File: src/rtl/cordic_iter.sv
// cordic_iter: iterative CORDIC engine (rotation/vectoring), one shift-add stage reused over ITER cycles
// Ports:
//   clk, rst_n             clock, asynchronous active-low reset
//   in_valid/in_ready      operand handshake; mode, x_in, y_in, z_in sampled on acceptance
//   out_valid/out_ready    result handshake; x_out, y_out, z_out held while out_ready is low
// Data is signed Q2.(WIDTH-2); angles in radians. Results carry the CORDIC gain K (~1.64676).
module cordic_iter #(
  parameter int WIDTH = 16,
  parameter int ITER  = 14,
  parameter int GUARD = 2
) (
  input  logic                    clk,
  input  logic                    rst_n,
  input  logic                    in_valid,
  output logic                    in_ready,
  input  logic                    mode,
  input  logic signed [WIDTH-1:0] x_in,
  input  logic signed [WIDTH-1:0] y_in,
  input  logic signed [WIDTH-1:0] z_in,
  output logic                    out_valid,
  input  logic                    out_ready,
  output logic signed [WIDTH-1:0] x_out,
  output logic signed [WIDTH-1:0] y_out,
  output logic signed [WIDTH-1:0] z_out
);
  localparam int IW = WIDTH + GUARD;
  localparam int CW = $clog2(ITER + 1);
  localparam int SH = 32 - WIDTH;
  localparam logic signed [IW-1:0] MAXV = IW'({1'b0, {(WIDTH-1){1'b1}}});
  localparam logic signed [IW-1:0] MINV = ~MAXV;
  typedef enum logic [1:0] {IDLE, RUN, DONE} state_t;
  state_t                 state_q;
  logic [CW-1:0]          cnt_q;
  logic                   mode_q, rdy_q, out_valid_q, d_pos, take;
  logic signed [IW-1:0]   x_q, y_q, z_q, x_d, y_d, z_d, xs, ys;
  logic signed [WIDTH-1:0] x_out_q, y_out_q, z_out_q;
  logic signed [IW-1:0]   atan_t [ITER+1];
  function automatic longint atan_q30(input int i);
    case (i)
      0:  return 843314856;
      1:  return 497837829;
      2:  return 263043836;
      3:  return 133525158;
      4:  return 67021686;
      5:  return 33543515;
      6:  return 16775850;
      7:  return 8388437;
      8:  return 4194282;
      9:  return 2097149;
      10: return 1048575;
      11: return 524287;
      12: return 262143;
      13: return 131071;
      14: return 65535;
      15: return 32767;
      16: return 16383;
      17: return 8191;
      18: return 4095;
      19: return 2047;
      20: return 1023;
      21: return 511;
      22: return 255;
      23: return 127;
      default: return 0;
    endcase
  endfunction
  // (2v + 2^SH) >> (SH+1) rounds to nearest and stays valid when SH is 0
  function automatic logic signed [IW-1:0] atan_r(input int i);
    longint v;
    v = (2 * atan_q30(i) + (longint'(1) <<< SH)) >>> (SH + 1);
    return IW'(v);
  endfunction
  function automatic logic [WIDTH-1:0] sat(input logic signed [IW-1:0] v);
    return v > MAXV ? MAXV[WIDTH-1:0] : v < MINV ? MINV[WIDTH-1:0] : v[WIDTH-1:0];
  endfunction
  // extra entry keeps the lookup in range on the final (output) cycle
  for (genvar k = 0; k <= ITER; k++) begin : g_atan
    assign atan_t[k] = atan_r(k);
  end
  // d = +1 when d_pos: rotation steers z to 0, vectoring steers y to 0
  assign d_pos = mode_q ? y_q[IW-1] : ~z_q[IW-1];
  assign xs = x_q >>> cnt_q;
  assign ys = y_q >>> cnt_q;
  assign x_d = d_pos ? x_q - ys : x_q + ys;
  assign y_d = d_pos ? y_q + xs : y_q - xs;
  assign z_d = d_pos ? z_q - atan_t[cnt_q] : z_q + atan_t[cnt_q];
  assign in_ready = rdy_q & (state_q == IDLE | (state_q == DONE & out_ready));
  assign take = in_valid & in_ready;
  assign out_valid = out_valid_q;
  assign x_out = x_out_q;
  assign y_out = y_out_q;
  assign z_out = z_out_q;
  always_ff @(posedge clk or negedge rst_n)
    if (!rst_n) begin
      state_q <= IDLE;
      cnt_q <= '0;
      rdy_q <= 1'b0;
      mode_q <= 1'b0;
      x_q <= '0;
      y_q <= '0;
      z_q <= '0;
      out_valid_q <= 1'b0;
      x_out_q <= '0;
      y_out_q <= '0;
      z_out_q <= '0;
    end else begin
      rdy_q <= 1'b1;
      if (take) begin
        state_q <= RUN;
        cnt_q <= '0;
        mode_q <= mode;
        x_q <= IW'(x_in);
        y_q <= IW'(y_in);
        z_q <= IW'(z_in);
        out_valid_q <= 1'b0;
      end else
        case (state_q)
          RUN:
            if (cnt_q == CW'(ITER)) begin
              state_q <= DONE;
              out_valid_q <= 1'b1;
              x_out_q <= sat(x_q);
              y_out_q <= sat(y_q);
              z_out_q <= sat(z_q);
            end else begin
              x_q <= x_d;
              y_q <= y_d;
              z_q <= z_d;
              cnt_q <= cnt_q + CW'(1);
            end
          DONE:
            if (out_ready) begin
              state_q <= IDLE;
              out_valid_q <= 1'b0;
            end
          default: ;
        endcase
    end
endmodule

File: config.mk
export PLATFORM = ihp-sg13g2
export DESIGN_NAME = cordic_iter
export DESIGN_NICKNAME = d
export VERILOG_FILES = /design/src/rtl/cordic_iter.sv
export SDC_FILE = /design/constraint.sdc
export NUM_CORES = 1
export LEC_CHECK = 0
export ABC_AREA = 1
export ABC_CLOCK_PERIOD_IN_PS = 2450
export BUFFER_PORTS_ARGS = -buffer_cell sg13g2_buf_2
export CAP_MARGIN = 10
export CORE_MARGIN = 20
export CORE_UTILIZATION = 30
export CTS_BUF_LIST = sg13g2_buf_8
export DETAILED_ROUTE_END_ITERATION = 6
export GPL_TIMING_DRIVEN = 0
export HOLD_SLACK_MARGIN = 0.1
export PLACE_DENSITY_LB_ADDON = 0.05
export RECOVER_POWER = 25
export SYNTH_ARGS = -nofsm -noshare
export SYNTH_HDL_FRONTEND = slang
export SYNTH_SLANG_ARGS = --single-unit
File: constraint.sdc
create_clock -name clk -period 2.45 [get_ports clk]
set_input_delay 0.49 -clock clk [delete_from_list [all_inputs] [get_ports clk]]
set_output_delay 0.49 -clock clk [all_outputs]
set_load 0.02 [all_outputs]
==> flow_metrics.env, run 1 <==
export IMPL_status="finished with violations"
export IMPL_violations="fanout limit, setup timing"
export IMPL_nNetsFinal=2044
export IMPL_hold_depth=2
export IMPL_criticalPathCategory="register to register"
export IMPL_hold_path_class="register to register"
export IMPL_die_x_um=280
export IMPL_ctsHoldBuffers=0
export IMPL_path_clk_slew_ns=0.04
export IMPL_initial_core_util_pct=30.8
export IMPL_max_stage_delay_ns=0.21
export IMPL_dpl_hpwl_mm=45.7
export IMPL_setup_violations_final=41
export IMPL_grt_max_degree=17
export IMPL_postRouteAntennaNets=0
export IMPL_drtPass1Iterations=5
export IMPL_cp_slowest_cell="dfrbpq_2"
export IMPL_grt_pass1_wl_mm=86.7
export IMPL_area_growth_pct=32.4
export IMPL_worstMarginPinSlew_ns=0.523
export IMPL_io_pins=103
export IMPL_timing_final_hold_violations=0
export IMPL_ys_seq_area_share_pct=31.2
export IMPL_die_area_um2=78500
export IMPL_ys_types=36
export IMPL_cp_data_arrival_time_ns=3.37
export IMPL_worstHoldStart="y_out[15]"
export IMPL_num_vias=11591
export IMPL_port_buffers=102
export IMPL_final_cell_mix="buf_1 (460), nand2_1 (222), inv_1 (171)"
export IMPL_cts_root_buf="buf_8"
export IMPL_dr_wl_metal3_mm=27.0
export IMPL_required_ns=2.56
export IMPL_synth_top_flop_cell="dfrbpq_1"
export IMPL_rows=62
export IMPL_clk_latency_ns=0.25
export IMPL_die_y_um=280
export IMPL_synthesis_nets=1487
export IMPL_wl_metal4_mm=3.71
export IMPL_place_congestion=0.513
export IMPL_grt_ovfl_total=0
export IMPL_r2r_cells=38
export IMPL_antenna_found_initial=0
export IMPL_n_antenna_cell=0
export IMPL_r2r_end="z_q[1]"
export IMPL_n_fill_cell=3841
export IMPL_synthCells=1434
export IMPL_cp_max_fo=5
export IMPL_r2r_start="cnt_q[0]"
export IMPL_yosys_warnings=1
export IMPL_endpoint_kind="register"
export IMPL_grt_pass1_vias=11611
export IMPL_r2r_slack_ns=-0.80
export IMPL_ys_seq_elements=110
export IMPL_h_tree_depth=4
export IMPL_tap_cells=0
export IMPL_fp_coreArea_um2=56100
export IMPL_rsz0062_at_grt="yes"
export IMPL_synth_area_um2=17300
export IMPL_maxCapViolCount=0
export IMPL_final_max_slew_viol_count=0
export IMPL_period_share_pct=133
export IMPL_metal2_length_mm=29.1
export IMPL_wl_per_cell_um=30.0
export IMPL_final_common_cell="buf_1"
export IMPL_holdPathEnd="y_out[15]"
export IMPL_critPathLaunchType="register"
export IMPL_grt_util_all_layers_pct=10.0
export IMPL_drv_fanout=1
export IMPL_timing_fmax_ghz=0.307
export IMPL_clockBufferDepth=2
export IMPL_first_iter_violations=777
export IMPL_fin_crit_ns=3.25
export IMPL_hold_worst_slack_ns=0.291
export IMPL_drcViolationCount=0
export IMPL_cp_common_cell="buf_1"
export IMPL_finalClockSkew_ns=0.00695
export IMPL_drive_above_1_share_pct=19.4
export IMPL_cts_tree="done"
export IMPL_slew_headroom_pct=79.1
export IMPL_drt_vias_per_instance=5.78
export IMPL_wirelength_mm=60.2
export IMPL_final_util_pct=40.8
export IMPL_clkSinkCount=110
export IMPL_syn_avg_cell_area_um2=12.1
export IMPL_cts_made_buffers=17
export IMPL_setup_slack_ns=-0.802
-- routing by layer --
layer	up-vias	track usage (%)	share of wire (%)
Metal3	420	16.4	45
Metal1	5890	-	-
Metal2	5266	23.2	48
Metal4	15	1.00	6.2
Metal5	-	0.146	0.58
-- cells by family after synthesis --
logic type	Yosys count	share of synthesized area, %
flops	110	31.2
simple gates	691	33.2
compound gates	323	18.4
xor+xnor	60	5.04
mux	2	0.210
buf+inv	247	11.9
other cells	1	0.0420
-- synthesized netlist by cell type, types with 8 or more instances --
cell type / n / share of area, %
a22oi_1: 77 / 4.8
inv_1: 162 / 5.1
nand2b_1: 56 / 2.9
a21oi_1: 124 / 6.5
xor2_1: 18 / 1.5
a21o_1: 18 / 1.3
xnor2_1: 42 / 3.5
nor2b_1: 29 / 1.5
inv_2: 9 / 0.38
o21ai_1: 95 / 5.0
buf_8: 19 / 2.6
and2_1: 8 / 0.42
nand3_1: 108 / 5.7
nor2_1: 114 / 4.8
nor2b_2: 8 / 0.59
dfrbpq_1: 110 / 31
buf_1: 41 / 1.7
nor2_2: 17 / 1.1
nand2_2: 30 / 1.9
nor3_1: 11 / 0.58
nand2_1: 286 / 12
-- stage by stage --
| step | TNS, ns | setup slack (ns) | instances | instance area, um^2 |
|---|---|---|---|---|
| 3_3_place_gp | -12.98 | -0.767 | 1536 | 18300 |
| 4_1_cts | -16.24 | -0.725 | 1981 | 22500 |
| 6_report | -20.73 | -0.802 | 2004 | 22900 |
| 3_5_place_dp | -36.93 | -1.35 | 1622 | 18900 |
| 5_1_grt | -30.09 | -1.03 | 2004 | 22900 |
| 2_1_floorplan | -0.476 | -0.138 | 1434 | 17300 |
-- worst max-delay path by stage --
stage	start	end	slack, ns
global route	cnt_q[0]	x_q[17]	-1.03
detailed placement	cnt_q[0]	y_q[17]	-1.35
floorplan	cnt_q[0]	x_q[17]	-0.14
finish	cnt_q[0]	z_q[1]	-0.80
CTS	cnt_q[0]	y_q[17]	-0.73
global placement	cnt_q[0]	y_q[17]	-0.77
-- state kept, by name, summed over array words and instances (netlist names) --
register  flops
x_q          18
y_q          18
z_q          18
x_out        16
y_out        16
z_out        16
cnt_q         4
state_q       2
mode_q        1
rdy_q         1
-- worst max-delay path, delay by kind of cell (launching register included) --
family / cells / cell delay, ns
AO/OA/AOI/OAI: 2 / 0.26
XOR/XNOR: 2 / 0.32
buffers and inverters: 30 / 2.08
flip-flops: 1 / 0.21
AND/OR/NAND/NOR: 4 / 0.22
-- cell type report --
class | count | area [um^2] | share of cell area [%]
repair buffers | 538 | 4490 | 19.6
clock inverters | 15 | 81.6 | 0.356
tie cells | 1 | 7.26 | 0.0317
plain buffers | 73 | 1140 | 4.99
clock buffers | 17 | 401 | 1.75
inverters | 174 | 1020 | 4.46
flip-flops and latches | 110 | 5390 | 23.5
multi-input cells | 1076 | 10400 | 45.2
-- timing repair --
| action | in CTS | in global routing |
|---|---|---|
| setup buffers | 341 | 66 |
| pin swaps | 96 | 98 |
| endpoints found under the setup margin | 85 | 66 |
| resized for setup | 136 | 98 |
Power of run 1 is not shown: default switching activity piles up to over one toggle a cycle in this logic, so the estimate is an artifact.
==> run 2, diff against run 1 <==
Settings changed: RECOVER_POWER 25 to 50.
==> flow_metrics.env, run 2 (synthesized netlist as in run 1, its figures left out) <==
export IMPL_status="finished with violations"
export IMPL_violations="fanout limit, setup timing"
export IMPL_fp_coreArea_um2=56100
export IMPL_grt_ovfl_total=0
export IMPL_die_area_um2=78500
export IMPL_rows=62
export IMPL_cp_data_arrival_time_ns=3.37
export IMPL_n_fill_cell=3843
export IMPL_grt_max_degree=17
export IMPL_period_share_pct=133
export IMPL_num_vias=11592
export IMPL_n_antenna_cell=0
export IMPL_initial_core_util_pct=30.8
export IMPL_cts_root_buf="buf_8"
export IMPL_first_iter_violations=771
export IMPL_ctsHoldBuffers=0
export IMPL_max_stage_delay_ns=0.21
export IMPL_io_pins=103
export IMPL_dpl_hpwl_mm=45.7
export IMPL_area_growth_pct=32.4
export IMPL_ff_latch_area_um2=5390
export IMPL_multi_input_area_um2=10400
export IMPL_clkSinkCount=110
export IMPL_clockBufferDepth=2
export IMPL_maxCapViolCount=0
export IMPL_timing_fmax_ghz=0.307
export IMPL_postRouteAntennaNets=0
export IMPL_path_clk_slew_ns=0.04
export IMPL_setup_slack_ns=-0.802
export IMPL_drcViolationCount=0
export IMPL_cts_made_buffers=17
export IMPL_path_buf_inv=30
export IMPL_path_delay_family="buffers and inverters"
export IMPL_timing_final_hold_violations=0
export IMPL_place_congestion=0.513
export IMPL_wirelength_mm=60.2
export IMPL_die_x_um=280
export IMPL_die_y_um=280
export IMPL_hold_path_class="register to register"
export IMPL_final_common_cell="buf_1"
export IMPL_h_tree_depth=4
export IMPL_rsz0062_at_grt="yes"
export IMPL_grt_pass1_vias=11611
export IMPL_critPathLaunchType="register"
export IMPL_port_buffers=102
export IMPL_final_max_slew_viol_count=0
export IMPL_nNetsFinal=2044
export IMPL_clk_latency_ns=0.25
export IMPL_fin_crit_ns=3.25
export IMPL_cp_max_fo=5
export IMPL_wl_per_cell_um=30.0
export IMPL_setup_violations_final=41
export IMPL_hold_worst_slack_ns=0.291
export IMPL_finalClockSkew_ns=0.00695
export IMPL_dp_cells=1622
export IMPL_tap_cells=0
export IMPL_drv_fanout=1
export IMPL_drive_above_1_share_pct=19.3
export IMPL_drtPass1Iterations=5
export IMPL_final_cell_mix="buf_1 (462), nand2_1 (222), inv_1 (171)"
export IMPL_grt_util_all_layers_pct=10.0
export IMPL_finalSetupTns_ns=-20.73
export IMPL_criticalPathCategory="register to register"
export IMPL_worstMarginPinSlew_ns=0.523
export IMPL_cp_common_cell="buf_1"
export IMPL_grt_pass1_wl_mm=86.7
export IMPL_fin_cells=2004
export IMPL_reg_top3="x_q (18), y_q (18), z_q (18)"
export IMPL_cp_slowest_cell="dfrbpq_2"
export IMPL_drt_vias_per_instance=5.78
export IMPL_required_ns=2.56
export IMPL_slew_headroom_pct=79.1
export IMPL_endpoint_kind="register"
export IMPL_cts_tree="done"
export IMPL_antenna_found_initial=0
==> run 2: changes by cell type in the layout (fill, tap and decap cells not counted) <==
cell,change
buf_1,+2
nor3_1,+1
nor3_2,-1
buf_2,-2
==> run 2: timing repair <==
action                     in CTS  in global routing
setup endpoints to repair      85                 66
setup buffers                 341                 66
cloned                          0                  0
gates resized for setup       136                 98
pin swaps                      96                 98
==> run 2: cell type report <==
cell class | instances | area share [%]
clock buffer | 17 | 1.75
clock inverter | 15 | 0.357
sequential | 110 | 23.6
inverter | 174 | 4.46
buffer | 73 | 4.99
tie | 1 | 0.0317
timing repair buffer | 538 | 19.6
multi-input combinational | 1076 | 45.2
==> run 2: per-layer routing <==
layer   share of wire (%)  routed length (um)  global-route usage (%)  up-vias
Metal4                6.2                3720                    1.00       15
Metal1                  -                   -                       -     5890
Metal3                 45               27000                    16.4      420
Metal2                 48               29100                    23.2     5267
Metal5               0.58                 350                   0.146        -
==> run 2: worst paths after layout <==
check                           from        end  slack [ns]  cells after the start
max in group asynchronous      rst_n  y_out[13]        0.83                      5
min reg2reg                y_out[15]  y_out[15]        0.29                      2
max reg2reg                 cnt_q[0]     z_q[1]       -0.80                     38
max                         cnt_q[0]     z_q[1]       -0.80                     38
min                        y_out[15]  y_out[15]        0.29                      2
min in group asynchronous      rst_n     y_q[6]        0.78                      2
==> run 2: tightest hold or removal path, cell delays in order (launching register included) <==
cell      delay (ns)
dfrbpq_1        0.18
nand2_1         0.04
o21ai_1         0.04
==> run 2: stage by stage <==
| step | setup slack (ns) | util (%) | area, um^2 |
|---|---|---|---|
| floorplan | -0.138 | - | 17300 |
| global placement | -0.767 | 32.5 | 18300 |
| detailed placement | -1.35 | 33.6 | 18900 |
| CTS | -0.725 | 40.0 | 22500 |
| global route | -1.03 | 40.8 | 22900 |
| finish | -0.802 | 40.8 | 22900 |
Power of run 2 is left out for the same reason.
==> run 3, diff against run 2 <==
Settings changed: SETUP_SLACK_MARGIN set to 0.15.
==> flow_metrics.env, run 3 (synthesized netlist as in run 1, its figures left out) <==
export IMPL_fin_area_um2=23500
export IMPL_dpl_hpwl_mm=45.9
export IMPL_placed_cell_area_um2=18900
export IMPL_fin_crit_ns=3.46
export IMPL_hold_worst_slack_ns=0.293
export IMPL_cts_made_buffers=17
export IMPL_max_stage_delay_ns=0.20
export IMPL_status="finished with violations"
export IMPL_tap_cells=0
export IMPL_die_x_um=280
export IMPL_cts_root_buf="buf_8"
export IMPL_reg_top3="x_q (18), y_q (18), z_q (18)"
export IMPL_path_clk_slew_ns=0.04
export IMPL_finalClockSkew_ns=0.00959
export IMPL_multi_input_area_um2=10300
export IMPL_rsz0062_at_grt="yes"
export IMPL_cp_data_arrival_time_ns=3.58
export IMPL_violations="fanout limit, setup timing"
export IMPL_grt_ovfl_total=0
export IMPL_grt_pass1_wl_mm=87.9
export IMPL_setup_slack_ns=-1.01
export IMPL_final_common_cell="buf_1"
export IMPL_grt_max_degree=17
export IMPL_cp_common_cell="buf_1"
export IMPL_wl_per_cell_um=30.1
export IMPL_port_buffers=102
export IMPL_wirelength_mm=62.3
export IMPL_postRouteAntennaNets=0
export IMPL_final_max_slew_viol_count=0
export IMPL_cts_tree="done"
export IMPL_drcViolationCount=0
export IMPL_timing_fmax_ghz=0.289
export IMPL_worstMarginPinSlew_ns=0.410
export IMPL_drive_above_1_share_pct=19.4
export IMPL_drt_vias_per_instance=5.85
export IMPL_rows=62
export IMPL_io_pins=103
export IMPL_criticalPathCategory="register to register"
export IMPL_slew_headroom_pct=83.7
export IMPL_clockBufferDepth=2
export IMPL_n_fill_cell=3766
export IMPL_clkSinkCount=110
export IMPL_first_iter_violations=713
export IMPL_metal2_length_mm=30.0
export IMPL_final_cell_mix="buf_1 (492), nand2_1 (230), inv_1 (174)"
export IMPL_timing_final_hold_violations=0
export IMPL_die_y_um=280
export IMPL_ff_latch_area_um2=5390
export IMPL_die_area_um2=78500
export IMPL_grt_pass1_vias=11604
export IMPL_n_antenna_cell=0
export IMPL_ctsHoldBuffers=0
export IMPL_drtPass1Iterations=5
export IMPL_antenna_found_initial=0
export IMPL_area_growth_pct=35.6
export IMPL_cp_slowest_cell="dfrbpq_2"
export IMPL_place_congestion=0.505
export IMPL_endpoint_kind="register"
export IMPL_num_vias=12077
export IMPL_critPathLaunchType="register"
export IMPL_required_ns=2.57
export IMPL_initial_core_util_pct=30.8
export IMPL_nNetsFinal=2106
export IMPL_drv_fanout=1
export IMPL_setup_violations_final=43
export IMPL_grt_util_all_layers_pct=10.2
export IMPL_fp_coreArea_um2=56100
export IMPL_maxCapViolCount=0
export IMPL_clk_latency_ns=0.25
export IMPL_period_share_pct=141
export IMPL_hold_path_class="register to register"
export IMPL_h_tree_depth=4
export IMPL_wl_metal4_mm=4.42
export IMPL_cp_max_fo=7
export IMPL_dr_wl_metal3_mm=27.7
## run 3: cell count changes in the layout (fill, tap and decap cells not counted), moves of 3 or more
cell     delta
nor2_2      -4
nand2_2     -8
buf_1      +30
inv_1       +3
nor2b_1     +5
buf_2      +28
nand2_1     +8
buf_8       +3
nor2_1      +4
nor2b_2     -5
## run 3: area by class of cell
type	count	share of cell area [%]
buffer	73	4.78
clock buffer	17	1.71
clock inverter	15	0.348
inverter	174	4.30
timing repair buffer	600	21.9
sequential	110	23.0
tie	1	0.0309
multi-input combinational	1076	44.0
## run 3: through the flow
stage / utilization [%] / std cells / worst slack, ns / setup TNS, ns
5_1_grt: 41.8 / 2066 / -1.26 / -37.79
4_1_cts: 40.0 / 1979 / -0.716 / -20.03
3_5_place_dp: 33.7 / 1622 / -1.29 / -35.61
2_1_floorplan: - / 1434 / -0.138 / -0.476
3_3_place_gp: 32.5 / 1536 / -0.757 / -13.16
6_report: 41.8 / 2066 / -1.01 / -27.44
## run 3: final timing paths
path | from | to | slack [ns] | cells after the start
worst min register to register | x_out[6] | x_out[6] | 0.29 | 2
max in group asynchronous | rst_n | y_out[6] | 0.79 | 5
worst max-delay path | cnt_q[0] | x_q[6] | -1.01 | 42
worst max register to register | cnt_q[0] | x_q[6] | -1.01 | 42
worst min-delay path | x_out[6] | x_out[6] | 0.29 | 2
min in group asynchronous | rst_n | y_q[6] | 0.84 | 2
## run 3: what timing repair did
item,CTS,global route
setup endpoints to repair,96,75
pin swaps,70,98
setup buffers,325,87
gates resized for setup,126,120
hold endpoints to repair,0,0
cloned,0,0
## run 3: critical path, delay by kind of cell (launching register included)
kind	cells	cell delay, ns
AND/OR/NAND/NOR	15	1.09
AO/OA/AOI/OAI	3	0.18
flip-flops	1	0.20
buffers and inverters	23	1.70
XOR/XNOR	1	0.16
## run 3: per-layer routing
layer | vias up | track usage, % | share of wire (%)
Metal5 | - | 0 | 0.23
Metal4 | 11 | 1.03 | 7.1
Metal3 | 526 | 16.8 | 44
Metal2 | 5530 | 23.6 | 48
Metal1 | 6010 | - | -
Power of run 3 is left out for the same reason.
